===== config.mk =====
export PLATFORM = ihp-sg13g2
export DESIGN_NAME = sram_req_adapter
export DESIGN_NICKNAME = d
export VERILOG_FILES = /design/src/rtl/sram_req_adapter.sv
export SDC_FILE = /design/constraint.sdc
export NUM_CORES = 1
export LEC_CHECK = 0
export ABC_AREA = 1
export BUFFER_PORTS_ARGS = -buffer_cell sg13g2_buf_2
export CAP_MARGIN = 25
export CORE_ASPECT_RATIO = 2
export CORE_UTILIZATION = 45
export CTS_BUF_LIST = sg13g2_buf_4 sg13g2_buf_8
export DETAILED_ROUTE_END_ITERATION = 8
export PLACE_DENSITY = 0.73
export SLEW_MARGIN = 10
export SYNTH_ARGS = -nofsm -noshare
export SYNTH_HDL_FRONTEND = slang
export SYNTH_SLANG_ARGS = --single-unit

===== constraint.sdc =====
create_clock -name clk_i -period 2.45 [get_ports clk_i]
set_input_delay 0.245 -clock clk_i [delete_from_list [all_inputs] [get_ports clk_i]]
set_output_delay 0.245 -clock clk_i [all_outputs]
set_load 0.01 [all_outputs]

===== src/rtl/sram_req_adapter.sv =====
// Valid/ready request front end for a single-port, one-cycle-latency SRAM.
// Responses come back in order through a small FIFO sized to the credit limit.
module sram_req_adapter #(
    parameter  int Width           = 32,
    parameter  int Depth           = 512,
    parameter  int DataBitsPerMask = 8,
    parameter  int RspDepth        = 2,
    localparam int Aw              = $clog2(Depth),
    localparam int Mw              = Width / DataBitsPerMask
) (
    input  logic             clk_i,
    input  logic             rst_i,

    input  logic             req_valid_i,
    output logic             req_ready_o,
    input  logic             req_write_i,
    input  logic [Aw-1:0]    req_addr_i,
    input  logic [Width-1:0] req_wdata_i,
    input  logic [Mw-1:0]    req_wmask_i,

    output logic             rsp_valid_o,
    input  logic             rsp_ready_i,
    output logic [Width-1:0] rsp_rdata_o,
    output logic             rsp_write_o,
    output logic             rsp_err_o,

    output logic             ram_req_o,
    output logic             ram_write_o,
    output logic [Aw-1:0]    ram_addr_o,
    output logic [Width-1:0] ram_wdata_o,
    output logic [Width-1:0] ram_wmask_o,
    input  logic [Width-1:0] ram_rdata_i
);

    localparam int PtrW = (RspDepth > 1) ? $clog2(RspDepth) : 1;
    localparam int CntW = $clog2(RspDepth + 1);

    localparam logic [CntW-1:0] RspDepthC = CntW'(RspDepth);
    localparam logic [PtrW-1:0] PtrLast   = PtrW'(RspDepth - 1);
    localparam logic [Aw:0]     DepthC    = (Aw + 1)'(Depth);

    // Handshakes: a beat transfers on a rising edge where valid & ready are both 1;
    // the source holds payload stable while valid & !ready, ready never depends on valid.
    logic            acc;
    logic            pop;
    logic            push;
    logic            in_range;
    logic            rsp_valid;
    logic [CntW:0]   occ;
    logic [CntW:0]   occ_after_pop;

    logic            inflight_q, inflight_d;
    logic            if_write_q, if_write_d;
    logic            if_err_q,   if_err_d;

    logic [PtrW-1:0] wr_ptr_q, wr_ptr_d;
    logic [PtrW-1:0] rd_ptr_q, rd_ptr_d;
    logic [CntW-1:0] count_q,  count_d;

    logic [Width-1:0] fifo_rdata_q [RspDepth];
    logic             fifo_write_q [RspDepth];
    logic             fifo_err_q   [RspDepth];
    logic [Width-1:0] push_rdata;

    assign in_range  = ({1'b0, req_addr_i} < DepthC);
    assign rsp_valid = !rst_i && (count_q != '0);
    assign pop       = rsp_valid && rsp_ready_i;

    // Credit counts the in-flight slot too, and a same-cycle pop frees one slot.
    assign occ           = {1'b0, count_q} + {{CntW{1'b0}}, inflight_q};
    assign occ_after_pop = occ - {{CntW{1'b0}}, pop};
    assign req_ready_o   = !rst_i && (occ_after_pop < {1'b0, RspDepthC});
    assign acc           = req_valid_i && req_ready_o;

    assign ram_req_o   = acc && in_range;
    assign ram_write_o = req_write_i;
    assign ram_addr_o  = req_addr_i;
    assign ram_wdata_o = req_wdata_i;

    always_comb begin
        ram_wmask_o = '0;
        for (int i = 0; i < Mw; i++) begin
            ram_wmask_o[i*DataBitsPerMask +: DataBitsPerMask] = {DataBitsPerMask{req_wmask_i[i]}};
        end
    end

    always_comb begin
        inflight_d = acc;
        if_write_d = acc && req_write_i;
        if_err_d   = acc && !in_range;
    end

    always_ff @(posedge clk_i) begin
        if (rst_i) begin
            inflight_q <= 1'b0;
            if_write_q <= 1'b0;
            if_err_q   <= 1'b0;
        end else begin
            inflight_q <= inflight_d;
            if_write_q <= if_write_d;
            if_err_q   <= if_err_d;
        end
    end

    assign push       = inflight_q;
    assign push_rdata = (!if_write_q && !if_err_q) ? ram_rdata_i : '0;

    always_comb begin
        wr_ptr_d = wr_ptr_q;
        rd_ptr_d = rd_ptr_q;
        count_d  = count_q;
        if (push) begin
            wr_ptr_d = (wr_ptr_q == PtrLast) ? '0 : wr_ptr_q + 1'b1;
        end
        if (pop) begin
            rd_ptr_d = (rd_ptr_q == PtrLast) ? '0 : rd_ptr_q + 1'b1;
        end
        case ({push, pop})
            2'b10:   count_d = count_q + 1'b1;
            2'b01:   count_d = count_q - 1'b1;
            default: count_d = count_q;
        endcase
    end

    always_ff @(posedge clk_i) begin
        if (rst_i) begin
            wr_ptr_q <= '0;
            rd_ptr_q <= '0;
            count_q  <= '0;
        end else begin
            wr_ptr_q <= wr_ptr_d;
            rd_ptr_q <= rd_ptr_d;
            count_q  <= count_d;
        end
    end

    // Storage needs no reset: entries are only visible once count_q covers them.
    always_ff @(posedge clk_i) begin
        if (push) begin
            fifo_rdata_q[wr_ptr_q] <= push_rdata;
            fifo_write_q[wr_ptr_q] <= if_write_q;
            fifo_err_q[wr_ptr_q]   <= if_err_q;
        end
    end

    assign rsp_valid_o = rsp_valid;
    assign rsp_rdata_o = rsp_valid ? fifo_rdata_q[rd_ptr_q] : '0;
    assign rsp_write_o = rsp_valid ? fifo_write_q[rd_ptr_q] : 1'b0;
    assign rsp_err_o   = rsp_valid ? fifo_err_q[rd_ptr_q]   : 1'b0;

    no_push_into_full: assert property (@(posedge clk_i) disable iff (rst_i)
        !(push && (count_q == RspDepthC) && !pop));

endmodule


=== After elaboration in Yosys (flattened, before gate mapping) ===
Memories as Yosys holds them, arrays and structs flattened. A register that Yosys moved wholly into a read port is not among the register bits.
Cells that the tools add are included.

* Bits in registers: 6
* RAM bits: 66
* Input port bits: 82
* Word-level logic and storage cells: 37
* Memories: 2

* $add $sub $neg: 6
* Magnitude comparators: 1
* Eq/ne operators: 2
* Multiplexer cells: 13
* Reduce and logical (&&, ||, !) cells: 8

{| class="wikitable"
|+ Memory list
! memory !! words !! bits a word !! read ports !! clocked after Yosys merged registers in !! wr ports !! RTL line !! text
|-
| fifo_rdata_q || 2 || 32 || 1 || 1 || 1 || 60 || <nowiki>logic [Width-1:0] fifo_rdata_q [RspDepth];</nowiki>
|-
| fifo_write_q || 2 || 1 || 1 || 1 || 1 || 61 || <nowiki>logic fifo_write_q [RspDepth];</nowiki>
|}

{| class="wikitable"
|+ Operators with widths
! cell !! number
|-
| two-way mux 32 bit || 2
|-
| two-way mux 1 bit || 10
|-
| logical AND 1 bit || 5
|-
| case mux 2 bit (2 select lines) || 1
|-
| nonzero test 2 bit || 2
|-
| adder 2 x 1 -> 3 bit || 1
|-
| less-than comparator 3 x 2 -> 1 bit, second input constant || 1
|-
| subtractor 3 x 1 -> 3 bit || 1
|-
| adder 1 bit, second input constant || 2
|-
| adder 2 x 1 -> 2 bit, second input constant || 1
|-
| == test 2 x 1 -> 1 bit, second input constant || 1
|-
| == test 2 bit, second input constant || 1
|-
| subtractor 2 x 1 -> 2 bit, second input constant || 1
|-
| zero test 1 bit || 1
|}

=== Depth between registers and ports, before layout ===
Gate-level depths: netlist of the first run.

* Depth after elaboration: 8
* Mapped depth: 8
* Depth with buffers taken out: 8

=== Worst setup path before layout of the first run ===
No wires, ideal clock.

* Path type: input-to-output
* Start point: input port rst_i
* End point: output port ram_req_o
* Data arrival time: 802 ps
* Data required time: 2205 ps
* Setup slack: 1403 ps
* Stages on the path: 8
* Buffers on the path: 0
* Cells stage by stage: inv_4 > nor2b_2 > nand2_2 > nand2_2 > nand2_2 > nand2_2 > nand3_1 > inv_1

* Word-level cells in the longest chain between the ends: 7

{| class="wikitable"
|+ Ends and longest elaborated chain
! element !! RTL line !! text
|-
| start: declaration || 12 || <nowiki>input logic rst_i,</nowiki>
|-
| zero test 1 bit || 66 || <nowiki>assign rsp_valid = !rst_i && (count_q != '0);</nowiki>
|-
| logical AND 1 bit || 66 ||
|-
| net rsp_valid_o || 21 || <nowiki>output logic rsp_valid_o,</nowiki>
|-
| logical AND 1 bit || 67 || <nowiki>assign pop = rsp_valid && rsp_ready_i;</nowiki>
|-
| subtractor 3 x 1 -> 3 bit || 71 || <nowiki>assign occ_after_pop = occ - {{CntW{1'b0}}, pop};</nowiki>
|-
| less-than comparator 3 x 2 -> 1 bit || 72 || <nowiki>assign req_ready_o = !rst_i && (occ_after_pop < {1'b0, RspDepthC});</nowiki>
|-
| logical AND 1 bit || 72 ||
|-
| logical AND 1 bit || 73 || <nowiki>assign acc = req_valid_i && req_ready_o;</nowiki>
|-
| end: declaration || 27 || <nowiki>output logic ram_req_o,</nowiki>
|}

The timed path passes the listed nets, and every way through them passes these cells.

=== Worst setup path in the final report of the first run ===
* Start point: register count_q[1]
* End point: output port rsp_rdata_o[28]

* Word-level cells in the longest chain between the ends: 3

{| class="wikitable"
|+ Ends and longest elaborated chain
! element !! RTL line !! text
|-
| start: declaration || 58 || <nowiki>logic [CntW-1:0] count_q, count_d;</nowiki>
|-
| start signal: assignment || 133 || <nowiki>count_q <= count_d;</nowiki>
|-
| nonzero test 2 bit || 66 ||
|-
| logical AND 1 bit || 66 ||
|-
| two-way mux 32 bit || 147 || <nowiki>assign rsp_rdata_o = rsp_valid ? fifo_rdata_q[rd_ptr_q] : '0;</nowiki>
|-
| end: declaration || 23 || <nowiki>output logic [Width-1:0] rsp_rdata_o,</nowiki>
|}

No other way between the ends.

==> results of run 1 <==
power by group through the flow:
| stage | Sequential [mW] | Combinational [mW] | Clock (mW) |
|---|---|---|---|
| global route | 2.14 | 0.502 | 0.898 |
| floorplan | 2.10 | 0.365 | 0 |
| detailed placement | 2.13 | 0.443 | 0 |
| global placement | 2.12 | 0.427 | 0 |
| CTS | 2.12 | 0.448 | 0.851 |
| finish | 2.12 | 0.444 | 0.835 |
flip-flops by register name, summed over array words and instances (netlist names), named ones only:
register	flops
fifo_rdata_q	64
count_q	2
fifo_write_q	2
if_write_q	1
inflight_q	1
rd_ptr_q	1
wr_ptr_q	1
synthesized netlist by cell type:
| cell type | instances |
|---|---|
| a21oi_1 | 37 |
| buf_1 | 88 |
| buf_2 | 12 |
| dfrbpq_1 | 73 |
| inv_1 | 41 |
| inv_4 | 1 |
| mux2_1 | 32 |
| nand2_1 | 36 |
| nand2_2 | 4 |
| nand2b_1 | 1 |
| nand3_1 | 3 |
| nand4_1 | 2 |
| nor2_1 | 70 |
| nor2b_1 | 34 |
| nor2b_2 | 2 |
| nor3_1 | 4 |
| o21ai_1 | 33 |
| tiehi | 1 |
| tielo | 1 |
how the worst max path moves through the flow:
stage / startpoint / endpoint / slack [ns] / depth (start not counted)
after detailed placement: rst_i / rsp_rdata_o[29] / 0.95 / 8
after floorplan: rst_i / ram_req_o / 1.40 / 8
after CTS: count_q[1] / rsp_rdata_o[29] / 0.85 / 7
after global placement: rst_i / rsp_rdata_o[21] / 1.0 / 8
final: count_q[1] / rsp_rdata_o[28] / 0.87 / 7
after global routing: count_q[1] / rsp_rdata_o[24] / 0.70 / 7
through the flow:
step           power (mW)  instance area, um^2  setup WS [ns]  hold slack [ns]
5_1_grt             3.537                 8152         0.6958           0.1689
3_3_place_gp        2.547                 7713         0.9991           0.2834
2_1_floorplan       2.463                 7552          1.403           0.2680
4_1_cts             3.419                 8152         0.8516           0.1759
3_5_place_dp        2.577                 7713         0.9533           0.2933
6_report            3.394                 8152         0.8667           0.1862
worst max-delay path: cells and delay by family (launching register included):
family                 cells  cell delay [ns]
buffers and inverters      4             0.64
DFF                        1             0.21
and+or+nand+nor            3             0.27
cell type report:
type                            count  area, um^2
Clock buffer                       17       401.0
Clock inverter                      7       38.10
Fill cell                         933        7122
Inverter                           42       234.1
Multi-Input combinational cell    258        2457
Sequential cell                    73        3576
Tie cell                           74       537.1
Timing Repair Buffer              107       909.0
cell families after synthesis:
family | count (synthesis) | synth area share
multiplexers | 32 | 0.08260
AND/OR/NAND/NOR | 156 | 0.1766
buffers and inverters | 142 | 0.1396
flip-flops | 73 | 0.5088
AO/OA/AOI/OAI | 70 | 0.09035
other | 2 | 0.002065
routing by layer:
layer | wire, um | vias up | part of all wire
Metal3 | 4855 | 45 | 0.39
Metal4 | 298 | 0 | 0.024
Metal1 | - | 1606 | -
Metal2 | 7388 | 1255 | 0.59
Metal5 | 0 | - | 0
==> results.sh, run 1 <==
export IMPL_cts_repair_resized=0
export IMPL_synthDistinctLibCells=19
export IMPL_max_freq_mhz=631.6
export IMPL_clk_path_buf_depth=2
export IMPL_tap_cells=0
export IMPL_final_cell_mix="dfrbpq_1 (73), tiehi (73), buf_2 (73)"
export IMPL_worst_ep_arrival_time_ns=1.34
export IMPL_synth_top_cell_area_share=0.5088
export IMPL_switching_share=0.1876
export IMPL_area_growth_pct=15.98
export IMPL_drv_fanout=1
export IMPL_row_count=46
export IMPL_comb_power_share=0.131
export IMPL_boundaryPins=193
export IMPL_critical_path_class="reg -> out"
export IMPL_use_metal4=0.007009
export IMPL_synth_area_leader_cell="dfrbpq_1"
export IMPL_finalHoldViolCount=0
export IMPL_drv_slew=0
export IMPL_cts_sinks=73
export IMPL_period_needed_ns=1.583
export IMPL_hold_start="req_write_i"
export IMPL_grt_busiest_layer="Metal2"
export IMPL_yosysWarnings=1
export IMPL_utilization=0.5337
export IMPL_slew_headroom=0.8769
export IMPL_fin_crit_sh=0.6463
export IMPL_leakage_nw=476.9
export IMPL_cp_end_kind="output pin"
export IMPL_cp_cell_sequence="nor2_1, nor2b_2, inv_1, buf_1, buf_1, nor2_1, buf_2"
export IMPL_avgSynthCellArea_um2=14.80
export IMPL_tightest_slew_ns=0.3087
export IMPL_layout_nets=655
export IMPL_cts_buffers=17
export IMPL_rr_startpoint="inflight_q"
export IMPL_clk_pin_slew_worst_paths_ns=0.03
export IMPL_rsz0062_at_grt="no"
export IMPL_die_area_um2=26120
export IMPL_ys_ff_latch=73
export IMPL_num_vias=2906
export IMPL_timing_rr_end="fifo_rdata_q[0][5]"
export IMPL_synth_cells=475
export IMPL_ant_nets=0
export IMPL_n_antenna_cell=0
export IMPL_cts_tree="done"
export IMPL_metal2_usage=0.1851
export IMPL_drv_cap=0
export IMPL_synth_yosys_seq_area_share=0.5088
export IMPL_intPower_mw=2.757
export IMPL_dp_hpwl_um=10110
export IMPL_post_cts_repair_setup_buffers=0
export IMPL_gp_congestion=0.5320
export IMPL_holdPathStages=2
export IMPL_core_area_um2=15270
export IMPL_start_kind="register"
export IMPL_finalNonFillerCells=578
export IMPL_drtPass1Iterations=4
export IMPL_antenna_found_initial=0
export IMPL_io_buffers=73
export IMPL_power_density_nw_per_um2=416.3
export IMPL_hold_class="in -> reg"
export IMPL_synth_area_top_cells="dfrbpq_1 (51%), buf_1 (9.1%), mux2_1 (8.3%)"
export IMPL_wirelength_um=12540
export IMPL_drc=0
export IMPL_status="finished, violations left"
export IMPL_rrSetupSlack_ns=1.11
export IMPL_wl_per_cell_um=21.70
export IMPL_fp_dieW_um=123.4
export IMPL_power_switching_uw=636.9
export IMPL_skew_ns=0.004117
export IMPL_critPathMaxStageDelay_ns=0.21
export IMPL_violations="max-fanout violations"
export IMPL_grt_first_pass_wirelength_um=19530
export IMPL_vias_per_cell=5.028
export IMPL_rr_worst_depth=7
export IMPL_initial_core_util=0.4602
export IMPL_p_clk_frac=0.246
export IMPL_die_h_um=211.8
export IMPL_drive_gt1_frac=0.1678
export IMPL_worstHoldEndpoint="if_write_q"
export IMPL_htreeDepth=4
export IMPL_synthesis_area_um2=7029
export IMPL_grt_use_total=0.06755
export IMPL_seqPwrFrac=0.623
export IMPL_dp_cells=554
export IMPL_crit_slowest_cell="dfrbpq_1"
export IMPL_finalSetupViolCount=0
export IMPL_root_buffer="buf_8"
export IMPL_tns_ns=0
export IMPL_ir_drop_uv=3433
export IMPL_clk_latency_ns=0.23
export IMPL_first_iter_violations=147
export IMPL_crit_required_ns=2.20
export IMPL_use_metal3=0.09143
export IMPL_cts_hold_buf=0
export IMPL_gr_total_overflow=0
export IMPL_path_max_fanout=8
export IMPL_grt_max_degree=17
export IMPL_grt_pass1_vias=3098
Power figures use the tool's default switching activity.
==> run 2, diff against run 1 <==
--- a/config.mk
+++ b/config.mk
@@ -12,7 +12,7 @@
 export CORE_UTILIZATION = 45
 export CTS_BUF_LIST = sg13g2_buf_4 sg13g2_buf_8
 export DETAILED_ROUTE_END_ITERATION = 8
-export PLACE_DENSITY = 0.73
+export PLACE_DENSITY = 0.76
 export SLEW_MARGIN = 10
 export SYNTH_ARGS = -nofsm -noshare
 export SYNTH_HDL_FRONTEND = slang
==> constraint.sdc (replaced) <==
create_clock -name clk_i -period 1.28 [get_ports clk_i]
set_input_delay 0.128 -clock clk_i [delete_from_list [all_inputs] [get_ports clk_i]]
set_output_delay 0.128 -clock clk_i [all_outputs]
set_load 0.01 [all_outputs]
==> run 2 against run 1 <==
Against the previous run: the flow still finishes with violations (max-fanout violations); total power grew 92%; final area grew 2.0%; via count grew 1.8%; wire length grew 1.2%; flip-flop and latch count is the same; register-to-register slack lost 0.90 ns; global-route usage grew 0.16 points; sequential power grew 91%; critical path depth is the same.
==> results.sh, run 2 (synthesis results as in run 1) <==
export IMPL_status="finished, violations left"
export IMPL_violations="max-fanout violations"
export IMPL_fin_crit_sh=0.9223
export IMPL_boundaryPins=193
export IMPL_holdPathStages=2
export IMPL_drtPass1Iterations=4
export IMPL_leakage_nw=469.2
export IMPL_largest_register="fifo_rdata_q"
export IMPL_grt_first_pass_wirelength_um=19910
export IMPL_drv_cap=0
export IMPL_path_max_fanout=8
export IMPL_grt_use_total=0.06918
export IMPL_period_needed_ns=1.181
export IMPL_drv_slew=0
export IMPL_cts_tree="done"
export IMPL_first_iter_violations=145
export IMPL_dp_cells=560
export IMPL_io_buffers=73
export IMPL_root_buffer="buf_8"
export IMPL_largest_reg_flops=64
export IMPL_n_antenna_cell=0
export IMPL_drc=0
export IMPL_clk_latency_ns=0.23
export IMPL_place_area_um2=7813
export IMPL_fin_ws_ns=0.09946
export IMPL_hold_class="in -> reg"
export IMPL_worst_path_buf_inv=4
export IMPL_layout_nets=665
export IMPL_die_h_um=211.8
export IMPL_ir_drop_uv=9578
export IMPL_rsz0062_at_grt="no"
export IMPL_p_total_mw=6.520
export IMPL_cp_cell_sequence="nor2_1, nor2b_2, inv_1, buf_2, buf_2, nor2_1, buf_2"
export IMPL_vias_per_cell=5.031
export IMPL_worst_ep_arrival_time_ns=1.05
export IMPL_wirelength_um=12690
export IMPL_cts_buffers=17
export IMPL_final_common_cell="buf_2"
export IMPL_start_kind="register"
export IMPL_row_count=46
export IMPL_fp_dieW_um=123.4
export IMPL_finalSetupViolCount=0
export IMPL_gp_congestion=0.5212
export IMPL_drv_fanout=1
export IMPL_num_vias=2958
export IMPL_die_area_um2=26120
export IMPL_power_density_nw_per_um2=784.2
export IMPL_initial_core_util=0.4602
export IMPL_finalNonFillerCells=588
export IMPL_cts_hold_buf=0
export IMPL_gr_total_overflow=0
export IMPL_drive_gt1_frac=0.1956
export IMPL_critical_path_class="reg -> out"
export IMPL_tns_ns=0
export IMPL_grt_pass1_vias=3092
export IMPL_wl_per_cell_um=21.59
export IMPL_tap_cells=0
export IMPL_clk_pin_slew_worst_paths_ns=0.03
export IMPL_reg_top3="fifo_rdata_q x64, count_q x2, fifo_write_q x2"
export IMPL_clk_path_buf_depth=2
export IMPL_dpl_worst_slack_ns=0.1640
export IMPL_dp_hpwl_um=10170
export IMPL_stdcell_area_um2=8314
export IMPL_tightest_slew_ns=0.2102
export IMPL_cp_common_cell="buf_2"
export IMPL_area_growth_pct=18.28
export IMPL_critPathMaxStageDelay_ns=0.20
export IMPL_slew_headroom=0.9162
export IMPL_cp_end_kind="output pin"
export IMPL_grt_max_degree=17
export IMPL_cp_top_family="buffers and inverters"
export IMPL_finalHoldViolCount=0
export IMPL_skew_ns=0.004530
export IMPL_crit_slowest_cell="dfrbpq_2"
export IMPL_final_cell_mix="buf_2 (82), tiehi (73), dfrbpq_1 (70)"
export IMPL_rr_worst_depth=6
export IMPL_antenna_found_initial=0
export IMPL_core_area_um2=15270
export IMPL_cts_sinks=73
export IMPL_crit_required_ns=1.15
export IMPL_worstSetupPathDepth=7
export IMPL_htreeDepth=4
export IMPL_max_freq_mhz=847.1
export IMPL_ant_nets=0
==> run 2: worst register-to-register path, stage by stage (launching register included) <==
cell and delay [ns]:
dfrbpq_1 0.25, inv_1 0.08, nor2_1 0.08, buf_1 0.18, buf_1 0.21, nand2_1 0.09, o21ai_1 0.05
==> run 2: worst paths after layout <==
check	from	to	slack, ns
setup / recovery	count_q[0]	rsp_rdata_o[8]	0.1
hold / removal	req_write_i	if_write_q	0.07
setup reg to reg	inflight_q	fifo_rdata_q[0][28]	0.21
hold reg to reg	fifo_write_q[1]	fifo_write_q[1]	0.29
==> run 2: area by class of cell <==
class | instances | area, um^2
Fill cell | 919 | 6960
Clock buffer | 17 | 401.0
Sequential cell | 73 | 3582
Multi-Input combinational cell | 258 | 2460
Clock inverter | 7 | 38.10
Timing Repair Buffer | 117 | 1061
Inverter | 42 | 234.1
Tie cell | 74 | 537.1
==> run 2: where the power goes <==
group / internal [mW] / switching, mW
sequential: 3.88 / 0.166
clock: 0.981 / 0.620
combinational: 0.432 / 0.436
total: 5.30 / 1.22
==> run 2: what timing repair did <==
action | CTS | global route
resized for setup | 5 | 8
setup endpoints to repair | 18 | 31
pin swaps | 0 | 1
setup buffers | 0 | 4
cloned | 0 | 0
==> run 2: stage by stage <==
| step | hold WS, ns | utilization |
|---|---|---|
| after global placement | 0.2560 | 0.5115 |
| after floorplan | 0.1867 | - |
| after CTS | 0.06051 | 0.5411 |
| final | 0.06883 | 0.5443 |
| after global routing | 0.04872 | 0.5443 |
| after detailed placement | 0.2560 | 0.5115 |
==> run 2: layer usage <==
metal	track usage	routed length (um)	vias up	share of wire
Metal1	-	-	1629	-
Metal2	0.2000	7600	1237	0.60
Metal3	0.08579	4590	92	0.36
Metal4	0.007189	501	0	0.039
Metal5	0	0	-	0
==> run 3, diff against run 2 <==
--- a/config.mk
+++ b/config.mk
@@ -13,6 +13,7 @@
 export CTS_BUF_LIST = sg13g2_buf_4 sg13g2_buf_8
 export DETAILED_ROUTE_END_ITERATION = 8
 export PLACE_DENSITY = 0.76
+export SETUP_SLACK_MARGIN = 0.2
 export SLEW_MARGIN = 10
 export SYNTH_ARGS = -nofsm -noshare
 export SYNTH_HDL_FRONTEND = slang
==> run 3 against run 2 <==
Against the previous run: the flow finishes with violations (max-fanout violations, negative setup slack); sequential power is essentially flat; clock skew decreased by 0.0018 ns; cell count is 4.9% higher; setup slack lost 0.11 ns; first-iteration DRC count rose by 26%; maximum frequency fell by 8.3%; largest cell class unchanged.
==> results.sh, run 3 (synthesis results as in run 1) <==
export IMPL_core_area_um2=15270
export IMPL_io_buffers=73
export IMPL_hold_start="req_write_i"
export IMPL_period_needed_ns=1.288
export IMPL_wl_metal3_um=4780
export IMPL_drv_slew=0
export IMPL_leakage_nw=440.8
export IMPL_crit_slowest_cell="dfrbpq_2"
export IMPL_wl_metal2_um=8371
export IMPL_die_area_um2=26120
export IMPL_grt_use_total=0.07238
export IMPL_gp_congestion=0.5212
export IMPL_p_clk_frac=0.238
export IMPL_rrSetupSlack_ns=-0.008
export IMPL_hold_class="in -> reg"
export IMPL_largest_reg_flops=64
export IMPL_timing_rr_end="count_q[1]"
export IMPL_skew_ns=0.002719
export IMPL_cp_end_kind="register"
export IMPL_rr_startpoint="count_q[0]"
export IMPL_n_antenna_cell=0
export IMPL_ir_drop_uv=12080
export IMPL_route_metal4_wl_um=749
export IMPL_cts_sinks=73
export IMPL_grt_max_degree=17
export IMPL_comb_power_share=0.159
export IMPL_status="finished, violations left"
export IMPL_worst_ep_arrival_time_ns=1.40
export IMPL_drv_cap=0
export IMPL_drtPass1Iterations=4
export IMPL_critical_path_class="reg -> reg"
export IMPL_final_cell_mix="buf_2 (91), tiehi (73), dfrbpq_1 (70)"
export IMPL_cts_tree="done"
export IMPL_max_freq_mhz=776.6
export IMPL_vias_per_cell=5.057
export IMPL_finalNonFillerCells=617
export IMPL_drive_gt1_frac=0.3323
export IMPL_finalHoldViolCount=0
export IMPL_violations="max-fanout violations, negative setup slack"
export IMPL_dpl_worst_slack_ns=0.1640
export IMPL_seqPwrFrac=0.603
export IMPL_reg_top3="fifo_rdata_q x64, count_q x2, fifo_write_q x2"
export IMPL_crit_required_ns=1.39
export IMPL_largest_register="fifo_rdata_q"
export IMPL_initial_core_util=0.4602
export IMPL_root_buffer="buf_8"
export IMPL_holdPathStages=2
export IMPL_power_density_nw_per_um2=737.5
export IMPL_tap_cells=0
export IMPL_switching_share=0.1983
export IMPL_cts_hold_buf=0
export IMPL_dp_cells=560
export IMPL_row_count=46
export IMPL_critPathMaxStageDelay_ns=0.21
export IMPL_final_common_cell="buf_2"
export IMPL_slew_headroom=0.9194
export IMPL_startpoint="count_q[0]"
export IMPL_wirelength_um=13900
export IMPL_ant_nets=0
export IMPL_cp_top_family="simple AND/OR/NAND/NOR gates"
export IMPL_area_growth_pct=30.18
export IMPL_grt_first_pass_wirelength_um=20760
export IMPL_clk_latency_ns=0.23
export IMPL_clk_pin_slew_worst_paths_ns=0.03
export IMPL_drc=0
export IMPL_antenna_found_initial=0
export IMPL_first_iter_violations=182
export IMPL_worstHoldEndpoint="if_write_q"
export IMPL_fin_crit_sh=1.006
export IMPL_cts_buffers=17
export IMPL_path_max_fanout=4
export IMPL_fp_dieW_um=123.4
export IMPL_rr_worst_depth=13
export IMPL_dp_hpwl_um=10170
export IMPL_intPower_mw=5.409
export IMPL_clk_path_buf_depth=2
export IMPL_gr_total_overflow=0
export IMPL_rsz0062_at_grt="yes"
export IMPL_num_vias=3120
export IMPL_wl_per_cell_um=22.53
export IMPL_fin_ws_ns=-0.007625
export IMPL_power_switching_mw=1.338
export IMPL_grt_pass1_vias=3175
export IMPL_htreeDepth=4
export IMPL_p_total_mw=6.748
export IMPL_worst_path_buf_inv=6
export IMPL_die_h_um=211.8
export IMPL_start_kind="register"
export IMPL_cp_cell_sequence="nor2_2, nor2b_2, nand2_2, buf_1, buf_2, buf_2, buf_8, buf_8, buf_8, nand3_1, nand3_1, nand2_2, nor2_2"
export IMPL_cp_common_cell="buf_8"
export IMPL_layout_nets=694
export IMPL_boundaryPins=193
export IMPL_tightest_slew_ns=0.2020
export IMPL_finalSetupViolCount=1
export IMPL_drv_fanout=1
run 3: changes by cell type in the layout (fill, tap and decap cells not counted), moves of 2 or more:
cell,delta
a21oi_2,+15
inv_2,+2
nor2_2,+43
buf_16,+4
buf_1,+4
nor3_1,-3
inv_1,-2
nor2_1,-43
a21oi_1,-15
buf_2,+9
nor3_2,+3
buf_8,+11
run 3: area by class of cell:
| class | instances | area, um^2 |
|---|---|---|
| Clock inverter | 7 | 38.10 |
| Sequential cell | 73 | 3582 |
| Inverter | 42 | 237.7 |
| Clock buffer | 17 | 401.0 |
| Tie cell | 74 | 537.1 |
| Fill cell | 834 | 6124 |
| Multi-Input combinational cell | 258 | 2727 |
| Timing Repair Buffer | 146 | 1628 |
run 3: metrics by stage:
step	utilization	area [um^2]	hold WS (ns)	setup TNS [ns]
floorplan	-	7552	0.1867	0
global placement	0.5115	7813	0.2560	0
detailed placement	0.5115	7813	0.2560	0
global route	0.5991	9150	0.04818	-0.1065
finish	0.5991	9150	0.06861	-0.007625
CTS	0.5702	8709	0.05922	0
run 3: layer usage:
layer / global-route usage / share of wire
Metal5: 0 / 0
Metal4: 0.007908 / 0.054
Metal3: 0.08767 / 0.34
Metal2: 0.2117 / 0.60
run 3: worst max path at each step:
stage	end	cells past startpoint	slack, ns
after detailed placement	rsp_rdata_o[25]	8	0.16
after global routing	count_q[1]	12	-0.04
after floorplan	ram_req_o	8	0.41
after global placement	rsp_rdata_o[25]	8	0.20
after CTS	ram_req_o	9	0.16
final	count_q[1]	13	-0.008
run 3: timing repair:
item	in CTS	in global routing
gates resized for setup	58	73
endpoints found under the setup margin	37	70
setup buffers	22	11
pin swaps	19	24
gates cloned	0	0
run 3: power groups by stage:
stage                     clock network (mW)  registers [mW]  logic [mW]
after floorplan                            0            4.02       0.698
after global placement                     0            4.06       0.830
after detailed placement                   0            4.08       0.854
after CTS                               1.64            4.06       0.967
after global routing                    1.72            4.11        1.19
final                                   1.60            4.07        1.07
